==> config.mk <==
export PLATFORM = ihp-sg13g2
export DESIGN_NAME = demo_all_wb_arb
export DESIGN_NICKNAME = d
export VERILOG_FILES = /design/src/rtl/demo_all_wb_arb.sv
export SDC_FILE = /design/constraint.sdc
export NUM_CORES = 1
export LEC_CHECK = 0
export BUFFER_PORTS_ARGS = -buffer_cell sg13g2_buf_1
export CAP_MARGIN = 20
export CELL_PAD_IN_SITES_DETAIL_PLACEMENT = 0
export CELL_PAD_IN_SITES_GLOBAL_PLACEMENT = 2
export CORE_MARGIN = 30
export CORE_UTILIZATION = 27
export DETAILED_ROUTE_END_ITERATION = 10
export PLACE_DENSITY_LB_ADDON = 0.2
export SYNTH_ARGS = -nofsm -noshare
export SYNTH_HDL_FRONTEND = slang
export SYNTH_SLANG_ARGS = --single-unit
==> constraint.sdc <==
create_clock -name clk_i -period 1.1 [get_ports clk_i]
set_input_delay 0.055 -clock clk_i [delete_from_list [all_inputs] [get_ports clk_i]]
set_output_delay 0.055 -clock clk_i [all_outputs]
set_load 0.05 [all_outputs]
==> src/rtl/demo_all_wb_arb.sv <==
`default_nettype none
// ============================================================================
// Module      : demo_all_wb_arb
// Description : Two-requester round-robin arbiter onto a single Wishbone
//               master port, with address-map checking and an optional BUS
//               timeout enabled by DEMO_ALL_WB_ARB_TIMEOUT_EN.
// Revision    : 1.0 - initial release
// ============================================================================
module demo_all_wb_arb #(
    parameter int unsigned TIMEOUT  = 255,
    parameter int unsigned MAP_SIZE = 32'h2100
) (
    input  logic        clk_i,
    input  logic        rst_n_i,
    input  logic [1:0]  req_i,
    input  logic [1:0]  we_i,
    input  logic [27:0] adr_i,
    input  logic [63:0] wdat_i,
    output logic [1:0]  ack_o,
    output logic [1:0]  err_o,
    output logic [31:0] rdat_o,
    output logic        wb_cyc_o,
    output logic        wb_stb_o,
    output logic        wb_we_o,
    output logic [13:0] wb_adr_o,
    output logic [31:0] wb_dat_o,
    input  logic [31:0] wb_dat_i,
    input  logic        wb_ack_i,
    input  logic        wb_err_i
);

    localparam logic [31:0] c_MAP_LIMIT = MAP_SIZE;

    typedef enum logic [1:0] {
        ST_IDLE = 2'd0,
        ST_BUS  = 2'd1,
        ST_RESP = 2'd2
    } state_t;

    state_t      r_state;
    state_t      w_state_nxt;
    logic        r_last;
    logic        r_gnt;
    logic        r_we;
    logic        r_cyc;
    logic [13:0] r_adr;
    logic [31:0] r_wdat;
    logic [31:0] r_rdat;
    logic [1:0]  r_ack;
    logic [1:0]  r_err;

    logic        w_gnt;
    logic        w_we;
    logic [13:0] w_adr;
    logic [31:0] w_wdat;
    logic        w_illegal;
    logic        w_load;
    logic        w_resp;
    logic        w_resp_err;
    logic        w_resp_gnt;
    logic        w_capture;
    logic        w_tmo_hit;

    // Under contention the requester that did not win last time is chosen.
    assign w_gnt     = (req_i == 2'b11) ? ~r_last : req_i[1];
    assign w_we      = we_i[w_gnt];
    assign w_adr     = w_gnt ? adr_i[27:14] : adr_i[13:0];
    assign w_wdat    = w_gnt ? wdat_i[63:32] : wdat_i[31:0];
    assign w_illegal = ({18'd0, w_adr} >= c_MAP_LIMIT) || (w_adr[1:0] != 2'b00);

`ifdef DEMO_ALL_WB_ARB_TIMEOUT_EN
    localparam int c_TMO_W = (TIMEOUT > 1) ? $clog2(TIMEOUT) : 1;
    localparam logic [c_TMO_W-1:0] c_TMO_LAST = c_TMO_W'(TIMEOUT - 1);

    logic [c_TMO_W-1:0] r_tmo;

    // Counts BUS cycles already spent; zero on the first BUS cycle.
    always_ff @(posedge clk_i or negedge rst_n_i) begin
        if (!rst_n_i) begin
            r_tmo <= '0;
        end else if (r_state != ST_BUS) begin
            r_tmo <= '0;
        end else begin
            r_tmo <= r_tmo + 1'b1;
        end
    end

    assign w_tmo_hit = (r_state == ST_BUS) && (r_tmo == c_TMO_LAST);
`else
    assign w_tmo_hit = 1'b0;
`endif

    always_comb begin
        w_state_nxt = r_state;
        w_load      = 1'b0;
        w_resp      = 1'b0;
        w_resp_err  = 1'b0;
        w_resp_gnt  = r_gnt;
        w_capture   = 1'b0;
        case (r_state)
            ST_IDLE: begin
                if (|req_i) begin
                    w_load     = 1'b1;
                    w_resp_gnt = w_gnt;
                    if (w_illegal) begin
                        w_state_nxt = ST_RESP;
                        w_resp      = 1'b1;
                        w_resp_err  = 1'b1;
                    end else begin
                        w_state_nxt = ST_BUS;
                    end
                end
            end
            ST_BUS: begin
                // Error takes priority over a simultaneous acknowledge.
                if (wb_err_i || w_tmo_hit) begin
                    w_state_nxt = ST_RESP;
                    w_resp      = 1'b1;
                    w_resp_err  = 1'b1;
                end else if (wb_ack_i) begin
                    w_state_nxt = ST_RESP;
                    w_resp      = 1'b1;
                    w_capture   = ~r_we;
                end
            end
            ST_RESP: begin
                w_state_nxt = ST_IDLE;
            end
            default: begin
                w_state_nxt = ST_IDLE;
            end
        endcase
    end

    always_ff @(posedge clk_i or negedge rst_n_i) begin
        if (!rst_n_i) begin
            r_state <= ST_IDLE;
            r_last  <= 1'b1;
            r_gnt   <= 1'b0;
            r_we    <= 1'b0;
            r_cyc   <= 1'b0;
            r_adr   <= '0;
            r_wdat  <= '0;
            r_rdat  <= '0;
            r_ack   <= '0;
            r_err   <= '0;
        end else begin
            r_state <= w_state_nxt;
            r_cyc   <= (w_state_nxt == ST_BUS);
            if (w_load) begin
                r_gnt  <= w_gnt;
                r_last <= w_gnt;
                r_we   <= w_we;
                r_adr  <= w_adr;
                r_wdat <= w_wdat;
            end
            if (w_capture) begin
                r_rdat <= wb_dat_i;
            end
            r_ack <= '0;
            r_err <= '0;
            if (w_resp) begin
                if (w_resp_err) begin
                    r_err[w_resp_gnt] <= 1'b1;
                end else begin
                    r_ack[w_resp_gnt] <= 1'b1;
                end
            end
        end
    end

    assign ack_o    = r_ack;
    assign err_o    = r_err;
    assign rdat_o   = r_rdat;
    assign wb_cyc_o = r_cyc;
    assign wb_stb_o = r_cyc;
    assign wb_we_o  = r_cyc & r_we;
    assign wb_adr_o = r_adr;
    assign wb_dat_o = r_wdat;

endmodule
`default_nettype wire

* Word level (Yosys, flattened, before mapping)
Cells that the tools add are included. W data, S select, Z words.
Word-level totals: bits in registers 88, latch bits 0, bits in writable memories 0, memory bits (read-only) 0, output and inout port bits 85, logic and storage cells 55, memories 0
Operators by class: add/subtract/negate cells 0, $mul 0, divide/modulo/power cells 0, magnitude comparators 4, equality and inequality tests 3, shifts and indexed selects 0, multiplexer cells 30, bitwise logic cells 3, reductions and logical operators 5
Operator list (count):
- $mux W32 | 1
- $mux W1 | 16
- $mux W2 | 8
- $ge A14 B14 Y1 const B | 1
- $mux W14 | 1
- $eq A2 B1 Y1 const B | 2
- $lt A1 B2 Y1 const B | 2
- $pmux W1 S2 | 2
- $pmux W2 S2 | 1
- $eq A2 B2 Y1 const B | 1
- $logic_not A2 Y1 | 1
- $not A1 Y1 | 2
- $reduce_bool A2 Y1 | 1
- $reduce_or A2 Y1 | 1
- $and A1 B1 Y1 | 1
- $demux W1 S1 | 1
- $ge A1 B1 Y1 const B | 1
- $logic_and A1 B1 Y1 | 1
- $logic_or A1 B1 Y1 | 1

* Logic depth before layout (Yosys ltp)
Gate-level depths: netlist of the first run.
word-level depth 10, mapped depth 6, depth with buffers taken out 4

* Worst setup path before layout of the first run
No wires, ideal clock.
path kind reg-to-reg, start reg r_state[0], end reg r_rdat[0], in the netlist rdat_o[0], setup time 0.123 ns, arrival time 1.152 ns, required time 0.977 ns, setup slack -0.176 ns, stages on the path, launching flop included 6, path buffers 1, cell sequence dfrbpq_1 -> nor2b_2 -> nand3b_1 -> nor2_2 -> buf_8 -> mux2_1
On the way: cells in the longest elaborated chain, start to end 2
RTL lines:
- start: declaration | RTL line 40 | state_t r_state;
- start signal: assignment | RTL line 148 | r_state <= w_state_nxt;
- $eq A2 B1 Y1 | RTL line 100 | case (r_state)
- $mux W1 | RTL line 100
- end signal: assignment | RTL line 158 | r_rdat <= wb_dat_i;
- end: declaration | RTL line 48 | logic [31:0] r_rdat;
Every way passes these cells. A chain may end at the register's enable or synchronous reset.

* Worst setup path in the final report of the first run
start reg r_state[0], end reg r_rdat[24], in the netlist rdat_o[24]
Same word-level chain as after synthesis.

==> impl_results.md, run 1 <==
- Routed via count: 3608
- Setup violations, final: 0
- Switching fraction of total power: 0.330
- Metal3 usage: 0.112
- Mean Syn Cell Area: 21.8 µm²
- IO Count: 217
- WL/cell: 31.8 µm
- Count of final hold-check violations: 0
- GP Congestion: 0.591
- DR WL Metal3: 11100 µm
- Most common cell after layout, fill and taps aside: buf_1
- Ys Warns: 1
- Slew @ Worst Pin: 0.268 ns
- Ant diodes: 0
- WP buf/inv: 2
- Yosys cell types: 26
- Achievable clock frequency: 0.957 GHz
- # port buffers: 216
- GR Overflow Total: 0
- Reg2Reg Depth: 6
- Die area: 0.0475 mm²
- Pwr dens: 1330 mW/mm²
- Top FF cell, synth: dfrbpq_1
- Layout fillers: 1403
- Worst-path clk slew: 0.03 ns
- LEAKAGE: 922 nW
- Share of layout cells above drive strength 1: 0.0745
- Fin Clk Skew: 0.0110 ns
- Post-route minimum period: 1.05 ns
- Final #Nets: 823
- Row count: 41
- CTS tree: done
- Clk pwr share: 0.216
- Commonest non-fill, non-tap cells in the layout: 244 x buf_1, 110 x dlygate4sd3_1, 86 x dfrbpq_1
- Die Wd: 218 µm
- Chip height: 218 µm
- CTS buffer count: 17
- Hold Path Cell Cnt: 3
- Slew margin rel.: 0.893
- Core Footprint: 0.0244 mm²
- Tap cell count: 0
- Worst-path fanout max: 8
- Kind of critical path: reg2reg
- Startpoint Class: flop
- Max-cap violations: 0
- Layout area overhead: 67.2%
- Seq pwr share: 0.444
- Metal2 wire length: 11000 µm
- Routed WL: 22200 µm
- Hold Crit Class: in2reg
- Max-slew violations: 0
- All-Layer GR Usage: 0.0625
- Routed Antenna Nets: 0
- Grt peak-use layer: Metal2
- Cell depth of the worst setup path: 6
- WL Metal4: 60 µm
- RSZ-0062 raised after global routing: false
- Syn Inst Count: 309
- Max-fanout violation count: 1
- Clock Tree Buf Depth: 2
- DP Wirelength: 17700 µm
- CP endpoint kind: flop
- GR Util Metal2: 0.140
- Initial antenna violation count: 0
- Status: complete, but fails checks
- Max stage delay cell, worst path: dfrbpq_2
- Largest net degree at the start of global routing: 17
- Failing checks: max-fanout violations
- Cell Area, Synth: 0.00673 mm²
- DP Area: 0.00864 mm²
- Maximum VDD drop: 14.7 mV
- WP data required: 1.29 ns
- Initial DRC Count: 75
- Vias in the first global route: 4169
- P_sw: 4.93 mW
- CP max stage delay: 0.21 ns
- Via density: 5.17
- Worst Hold Margin: 0.0430 ns
- Synth Register Bits: 87
- Seq/Total Area, Yosys: 0.633
- DRC: 0
- Design Area, Final: 0.0113 mm²
- Crit path cell chain: nor2b_2 -> nand3b_1 -> nor2_2 -> buf_8 -> buf_2 -> mux2_1
- Metal4 Use GR: 0
- First-pass GRT wire length: 32100 µm
- Power share of the combinational group: 0.340
- H-tree depth: 4
- Synth Net Count: 441
- Worst skew pair latency: 0.30 ns
- DRT Pass-1 Iters: 4
- CP delay by family, top: simple AND/OR/NAND/NOR gates
- Crit path DAT: 1.23 ns
- Num Clock Sinks: 87
- Tcrit/Tclk final: 0.950
- Root Buffer: buf_8
- P_int: 10.0 mW
- Initial core utilization: 0.276
cell usage after synthesis (all sizes together), types with 2 or more instances:
cell type | instances | area share
dfrbpq | 87 | 0.63
nand2 | 78 | 0.084
mux2 | 52 | 0.14
a22oi | 38 | 0.061
buf | 18 | 0.029
nor3 | 7 | 0.011
nor2 | 5 | 0.0059
a21oi | 4 | 0.0054
nor2b | 4 | 0.0059
and2 | 3 | 0.0040
nand2b | 2 | 0.0027
nand3 | 2 | 0.0027
nor4 | 2 | 0.0032
sequential cells by signal (all words and copies together) (netlist names):
register,cells
ack_o,2
err_o,2
r_gnt,1
r_last,1
r_state,2
r_we,1
rdat_o,32
wb_adr_o,14
wb_dat_o,32
cell families after synthesis:
logic type | Yosys count | share of synthesized area
buffers and inverters | 19 | 0.0297
and+or+nand+nor | 107 | 0.126
AOI/OAI and AO/OA | 44 | 0.0699
DFF | 87 | 0.633
muxes | 52 | 0.141
path summary, 6_finish.rpt:
check	start	end	slack, ns
max in group asynchronous	rst_n_i	wb_dat_o[18]	0.67
hold / removal	we_i[0]	r_we	0.04
setup reg to reg	r_state[0]	rdat_o[24]	0.05
min in group asynchronous	rst_n_i	wb_dat_o[14]	0.05
setup / recovery	r_state[0]	rdat_o[24]	0.05
hold reg to reg	r_last	r_last	0.29
layer usage:
metal,up-vias,share of wire
Metal1,1923,-
Metal2,1679,0.50
Metal3,6,0.50
Metal4,0,0.0027
Metal5,-,0
worst register-to-register path: cells and delay by family (launching register included):
kind,cells,stage delay (ns)
buffers and inverters,2,0.21
multiplexers,1,0.17
AND/OR/NAND/NOR,3,0.34
flip-flops,1,0.21
cell type report:
class | instances | area [µm²] | area share
Timing Repair Buffer | 381 | 3920 | 0.348
Sequential cell | 87 | 4260 | 0.379
Clock inverter | 9 | 49.0 | 0.00435
Multi-Input combinational cell | 203 | 2270 | 0.202
Clock buffer | 17 | 749 | 0.0666
Inverter | 1 | 5.44 | 0.000484
power groups by stage:
stage	clock [mW]	combinational (mW)	sequential [mW]
finish	3.23	5.08	6.64
global route	3.42	5.44	6.76
detailed placement	0	4.91	6.68
CTS	3.29	5.14	6.66
floorplan	0	1.25	8.75
global placement	0	4.89	6.70
metrics by stage:
step | power, mW | cells | setup TNS [ns] | utilization | worst slack (ns)
finish | 15.0 | 698 | 0 | 0.461 | 0.0546
global route | 15.6 | 698 | 0 | 0.461 | 0.00514
CTS | 15.1 | 694 | 0 | 0.459 | 0.00490
detailed placement | 11.6 | 560 | -0.195 | 0.354 | -0.0315
global placement | 11.6 | 559 | 0 | 0.354 | 0.0605
floorplan | 9.99 | 309 | -1.87 | - | -0.0622
timing repair:
item	in CTS	in global routing
gates cloned	0	0
endpoints found under the setup margin	8	52
hold buffers	108	2
pin swaps	0	3
setup buffers	0	2
gates resized for setup	1	4
hold endpoints to repair	71	1
No activity file was read; power rests on OpenSTA's default activity.
==> run 2: changes to the inputs <==
PLACE_DENSITY_LB_ADDON = 0.08   (was 0.2)
==> run 2 against run 1 <==
Against the previous run:
- the run still ends with max-fanout violations unresolved
- via count is 1.5% lower
- utilization rose by 0.15 points
- clock power barely moved
- sequential power hardly changed
- largest cell class unchanged
- highest routed layer unchanged
==> impl_results.md, run 2 (synthesis results as in run 1) <==
- Routed WL: 22300 µm (+0.34%)
- All-Layer GR Usage: 0.0631 (+0.000604)
- Failing checks: max-fanout violations
- Slew @ Worst Pin: 0.262 ns (-0.00553 ns)
- # port buffers: 216 (unchanged)
- RSZ-0062 raised after global routing: true
- Crit path cell chain: dlygate4sd3_1 -> buf_1 -> o21ai_1 -> buf_1 -> buf_2 -> buf_8 -> mux2_1
- Commonest non-fill, non-tap cells in the layout: 241 x buf_1, 108 x dlygate4sd3_1, 86 x dfrbpq_1
- Ant diodes: 0 (unchanged)
- Reg2Reg Depth: 6 (unchanged)
- Die Wd: 218 µm (unchanged)
- Kind of critical path: in2reg
- Clock Tree Buf Depth: 2 (unchanged)
- Hold Crit Class: in2reg
- Root Buffer: buf_8
- Share of layout cells above drive strength 1: 0.0790 (+0.00452)
- Slew margin rel.: 0.895 (+0.00221)
- Max-fanout violation count: 1 (unchanged)
- Max stage delay cell, worst path: dlygate4sd3_1
- WP buf/inv: 5 (+3)
- DRT Pass-1 Iters: 4 (unchanged)
- First-pass GRT wire length: 32100 µm (+0.29%)
- Max-cap violations: 0 (unchanged)
- Layout fillers: 1398 (-0.36%)
- Design Area, Final: 0.0113 mm² (+0.32%)
- DP Area: 0.00866 mm² (+0.25%)
- GR Overflow Total: 0 (unchanged)
- DRC: 0 (unchanged)
- Fin Clk Skew: 0.00555 ns (-0.00545 ns)
- Largest net degree at the start of global routing: 17 (unchanged)
- Tcrit/Tclk final: 0.964 (+0.0139)
- Worst Setup EP: wb_adr_o[12]
- CP max stage delay: 0.37 ns (+0.16 ns)
- LEAKAGE: 920 nW (-0.19%)
- Final #Nets: 821 (-0.24%)
- GP Congestion: 0.582 (-1.5%)
- Crit path top cell by count: buf_1
- CTS tree: done
- Worst-path clk slew: 0.03 ns (about the same)
- WL/cell: 32.0 µm (+0.63%)
- IO Count: 217 (unchanged)
- Achievable clock frequency: 0.943 GHz (-1.4%)
- Count of final hold-check violations: 0 (unchanged)
- RR Endpoint: wb_dat_o[2]
- Core Footprint: 0.0244 mm² (unchanged)
- Routed Antenna Nets: 0 (unchanged)
- CP endpoint kind: flop
- Routed via count: 3554 (-1.5%)
- Setup violations, final: 0 (unchanged)
- Worst-path fanout max: 7 (-1)
- Metal2 wire length: 11300 µm (+2.7%)
- CP Launch Point: req_i[0]
- Cell depth of the worst setup path: 7 (+1)
- H-tree depth: 4 (unchanged)
- Via density: 5.11 (-1.2%)
- Die area: 0.0475 mm² (unchanged)
- WP data required: 1.28 ns (about the same)
- Most common cell after layout, fill and taps aside: buf_1
- Register-to-register setup slack: 0.07 ns (+0.02 ns)
- Startpoint Class: input pin
- Pwr dens: 1330 mW/mm² (-0.13%)
- Initial core utilization: 0.276 (unchanged)
- RR Startpoint: r_state[1]
- Num Clock Sinks: 87 (unchanged)
- Row count: 41 (unchanged)
- Chip height: 218 µm (unchanged)
- Worst skew pair latency: 0.30 ns (about the same)
- Tap cell count: 0 (unchanged)
- DR WL Metal3: 10600 µm (-4.1%)
- Initial DRC Count: 107 (+43%)
- WL Metal4: 292 µm (+390%)
- Layout area overhead: 67.8%
- DP Wirelength: 17800 µm (+0.86%)
- CTS buffer count: 17 (unchanged)
- Max-slew violations: 0 (unchanged)
- Vias in the first global route: 4076 (-2.2%)
- Total power: 15.0 mW (+0.19%)
- Post-route minimum period: 1.06 ns (+0.0153 ns)
- Crit path DAT: 1.24 ns (about the same)
- Initial antenna violation count: 0 (unchanged)
- CP delay by family, top: buffers and inverters
- Status: complete, but fails checks
- Maximum VDD drop: 17.4 mV (+18%)
-- run 2: final cells by class --
type                            count  area (µm²)  share of cell area
Multi-Input combinational cell    203        2270               0.201
Timing Repair Buffer              379        3950               0.350
Sequential cell                    87        4260               0.378
Clock inverter                      9        49.0             0.00434
Clock buffer                       17         749              0.0664
Inverter                            1        5.44            0.000482
-- run 2: stage by stage --
| step | TNS [ns] | std cells | util | hold WS (ns) | setup slack (ns) |
|---|---|---|---|---|---|
| global placement | 0 | 561 | 0.355 | 0.212 | 0.0218 |
| detailed placement | 0 | 561 | 0.355 | 0.210 | 0.00739 |
| CTS | 0 | 695 | 0.460 | 0.0232 | 0.0218 |
| finish | 0 | 696 | 0.463 | 0.0461 | 0.0393 |
| floorplan | -1.87 | 309 | - | 0.149 | -0.0622 |
| global route | -0.0173 | 696 | 0.463 | 0.0384 | -0.00706 |
-- run 2: worst min-delay path by stage --
| stage | startpoint | endpoint | slack (ns) | cells past startpoint |
|---|---|---|---|---|
| after CTS | wb_ack_i | ack_o[0] | 0.02 | 4 |
| final | wb_ack_i | ack_o[0] | 0.05 | 4 |
| after floorplan | rst_n_i | ack_o[0] | 0.15 | 0 |
| after global placement | wdat_i[50] | wb_dat_o[18] | 0.21 | 3 |
| after global routing | wdat_i[63] | wb_dat_o[31] | 0.04 | 3 |
| after detailed placement | wdat_i[50] | wb_dat_o[18] | 0.21 | 3 |
-- run 2: routing by layer --
| metal | global-route usage | vias to the layer above | share of wire |
|---|---|---|---|
| Metal1 | - | 1927 | - |
| Metal2 | 0.147 | 1599 | 0.51 |
| Metal3 | 0.108 | 28 | 0.48 |
| Metal4 | 0.00137 | 0 | 0.013 |
| Metal5 | 0 | - | 0 |
-- run 2: what timing repair did --
item                                    CTS  global route
endpoints found under the setup margin    0            42
hold endpoints to repair                 71             0
gates resized for setup                   0            13
setup buffers                             0             1
hold buffers                            108             0
-- run 2: where the power goes --
| part | internal [mW] | switching, mW |
|---|---|---|
| clock network | 2.20 | 0.998 |
| logic | 1.65 | 3.47 |
| registers | 6.20 | 0.456 |
| total | 10.1 | 4.92 |
-- run 2: tightest hold or removal path, cell delays in order --
cell	delay, ns
buf_1	0.06
nand3b_1	0.07
buf_1	0.09
nor2_1	0.03
==> run 3: changes to the inputs <==
CORE_ASPECT_RATIO = 0.8   (was unset)
TNS_END_PERCENT = 50   (was unset)
==> run 3 against run 2 <==
Against the previous run:
- the run still ends with max-fanout violations unresolved
- first-iteration DRC count is 50% higher
- count of clock-buffer cells in the layout unchanged
- clock power is essentially flat
- register-to-register slack barely moved
- highest routed layer is now Metal5
- final cell count shrank 0.43%
- total power barely moved
- global-route usage down 0.11 points
- non-clock buffer count decreased by 3
- sequential power is essentially flat
==> impl_results.md, run 3 (synthesis results as in run 1) <==
- Worst skew pair latency: 0.29 ns (about the same)
- Pwr dens: 1320 mW/mm² (-0.18%)
- CTS tree: done
- DP Area: 0.00862 mm² (-0.48%)
- Failing checks: max-fanout violations
- WP data required: 1.28 ns (about the same)
- Hold Path Cell Cnt: 4 (unchanged)
- # port buffers: 216 (unchanged)
- H-tree depth: 4 (unchanged)
- Setup slack after layout: 0.0668 ns (+0.0274 ns)
- GR Overflow Total: 0 (unchanged)
- DRC: 0 (unchanged)
- Max-cap violations: 0 (unchanged)
- All-Layer GR Usage: 0.0620 (-0.00108)
- First-pass GRT wire length: 31500 µm (-2.1%)
- Clock Tree Buf Depth: 2 (unchanged)
- Metal4 Use GR: 0.000560 (-0.000806)
- Ant diodes: 0 (unchanged)
- CP endpoint kind: flop
- Fin Clk Skew: 0.00418 ns (-0.00136 ns)
- Worst-path fanout max: 8 (+1)
- CTS buffer count: 17 (unchanged)
- Setup violations, final: 0 (unchanged)
- GR Util Metal2: 0.150 (+0.00349)
- WL/cell: 31.9 µm (-0.19%)
- Worst hold endpoint: ack_o[1]
- Status: complete, but fails checks
- Core Footprint: 0.0246 mm² (+0.97%)
- Final #Nets: 818 (-0.37%)
- Kind of critical path: reg2reg
- LEAKAGE: 934 nW (+1.5%)
- Routed Antenna Nets: 0 (unchanged)
- DRT Pass-1 Iters: 4 (unchanged)
- Count of final hold-check violations: 0 (unchanged)
- Tap cell count: 0 (unchanged)
- Commonest non-fill, non-tap cells in the layout: 239 x buf_1, 108 x dlygate4sd3_1, 86 x dfrbpq_1
- Routed via count: 3548 (-0.17%)
- Initial core utilization: 0.273 (-0.00266)
- Crit path DAT: 1.21 ns (-0.03 ns)
- Min-delay src: wb_ack_i
- Register-to-register setup slack: 0.07 ns (about the same)
- Grt peak-use layer: Metal2
- Most common cell after layout, fill and taps aside: buf_1
- GP Congestion: 0.565 (-3.1%)
- RSZ-0062 raised after global routing: false
- Root Buffer: buf_8
- Routed WL: 22100 µm (-0.62%)
- Reg2Reg Depth: 8 (+2)
- Post-route minimum period: 1.03 ns (-0.0274 ns)
- Share of layout cells above drive strength 1: 0.0794 (+0.000342)
- Die Wd: 237 µm (+8.6%)
- Startpoint Class: flop
- Tcrit/Tclk final: 0.939 (-0.0249)
- RR Endpoint: wb_dat_o[9]
- Via density: 5.12 (+0.26%)
- Slew margin rel.: 0.898 (+0.00252)
- Chip height: 201 µm (-7.7%)
- Metal3 usage: 0.102 (-0.00573)
- Slew @ Worst Pin: 0.256 ns (-0.00633 ns)
- Maximum VDD drop: 16.1 mV (-7.5%)
- Design Area, Final: 0.0113 mm² (+0.18%)
- Initial antenna violation count: 0 (unchanged)
- Max-slew violations: 0 (unchanged)
- Worst-path clk slew: 0.03 ns (about the same)
- DP Wirelength: 17800 µm (-0.20%)
- Row count: 37 (-9.8%)
- Vias in the first global route: 4158 (+2.0%)
- Initial DRC Count: 161 (+50%)
- Achievable clock frequency: 0.968 GHz (+2.7%)
- Max-fanout violation count: 1 (unchanged)
- Layout fillers: 1427 (+2.1%)
- RR Startpoint: r_state[0]
- IO Count: 217 (unchanged)
- Hold Crit Class: in2reg
- Largest net degree at the start of global routing: 17 (unchanged)
- Setup WS pre-CTS: -0.0401 ns (-0.0474 ns)
- Layout area overhead: 68.1%
- Die area: 0.0476 mm² (+0.25%)
- Num Clock Sinks: 87 (unchanged)
[run 3: cell count changes in the layout (fill, tap and decap cells not counted), sizes merged]
| cell | previous run | this run |
|---|---|---|
| buf | 288 | 285 |
[run 3: routing by layer]
metal   wire [µm]  up-vias
Metal5         10        -
Metal4        232        2
Metal3      10200       47
Metal2      11700     1579
Metal1          -     1920
[run 3: how the worst max path moves through the flow]
| stage | endpoint | start | depth (start not counted) |
|---|---|---|---|
| floorplan | rdat_o[0] | r_state[0] | 5 |
| global placement | wb_dat_o[27] | r_state[0] | 7 |
| detailed placement | wb_dat_o[6] | r_state[0] | 7 |
| CTS | wb_dat_o[13] | r_state[0] | 7 |
| global route | wb_dat_o[8] | r_state[0] | 8 |
| finish | wb_dat_o[9] | r_state[0] | 8 |
[run 3: worst max-delay path, cell delays in order, from the launching register on]
cell and delay [ns]:
dfrbpq_2 0.18, buf_4 0.09, or2_2 0.14, nor3_2 0.11, buf_2 0.12, buf_8 0.09, buf_16 0.07, a22oi_1 0.07
nand2_1 0.05
[run 3: area by class of cell]
type	count	area, µm²	share of cell area
repair buffers	376	3970	0.351
clock buffers	17	749	0.0662
clock inverters	9	49.0	0.00433
inverters	1	5.44	0.000481
multi-input cells	203	2280	0.201
flip-flops and latches	87	4260	0.377
[run 3: metrics by stage]
step	hold WS (ns)	total power [mW]	utilization	cells	TNS, ns
finish	0.0435	15.0	0.459	693	0
global route	0.0408	15.7	0.459	693	0
CTS	0.0231	15.1	0.455	691	0
detailed placement	0.211	11.6	0.350	556	-0.395
global placement	0.210	11.6	0.350	556	-0.175
floorplan	0.149	9.99	-	309	-1.87
[run 3: timing repair]
action                                  in CTS  in global routing
setup buffers                                1                  2
endpoints found under the setup margin      22                 64
hold endpoints to repair                    71                  0
hold buffers                               108                  0
gates resized for setup                      6                  9
pin swaps                                    2                  1
[run 3: where the power goes]
group / switching [mW] / internal (mW) / total, mW
clock: 1.01 / 2.20 / 3.21
sequential: 0.431 / 6.20 / 6.63
combinational: 3.45 / 1.69 / 5.14
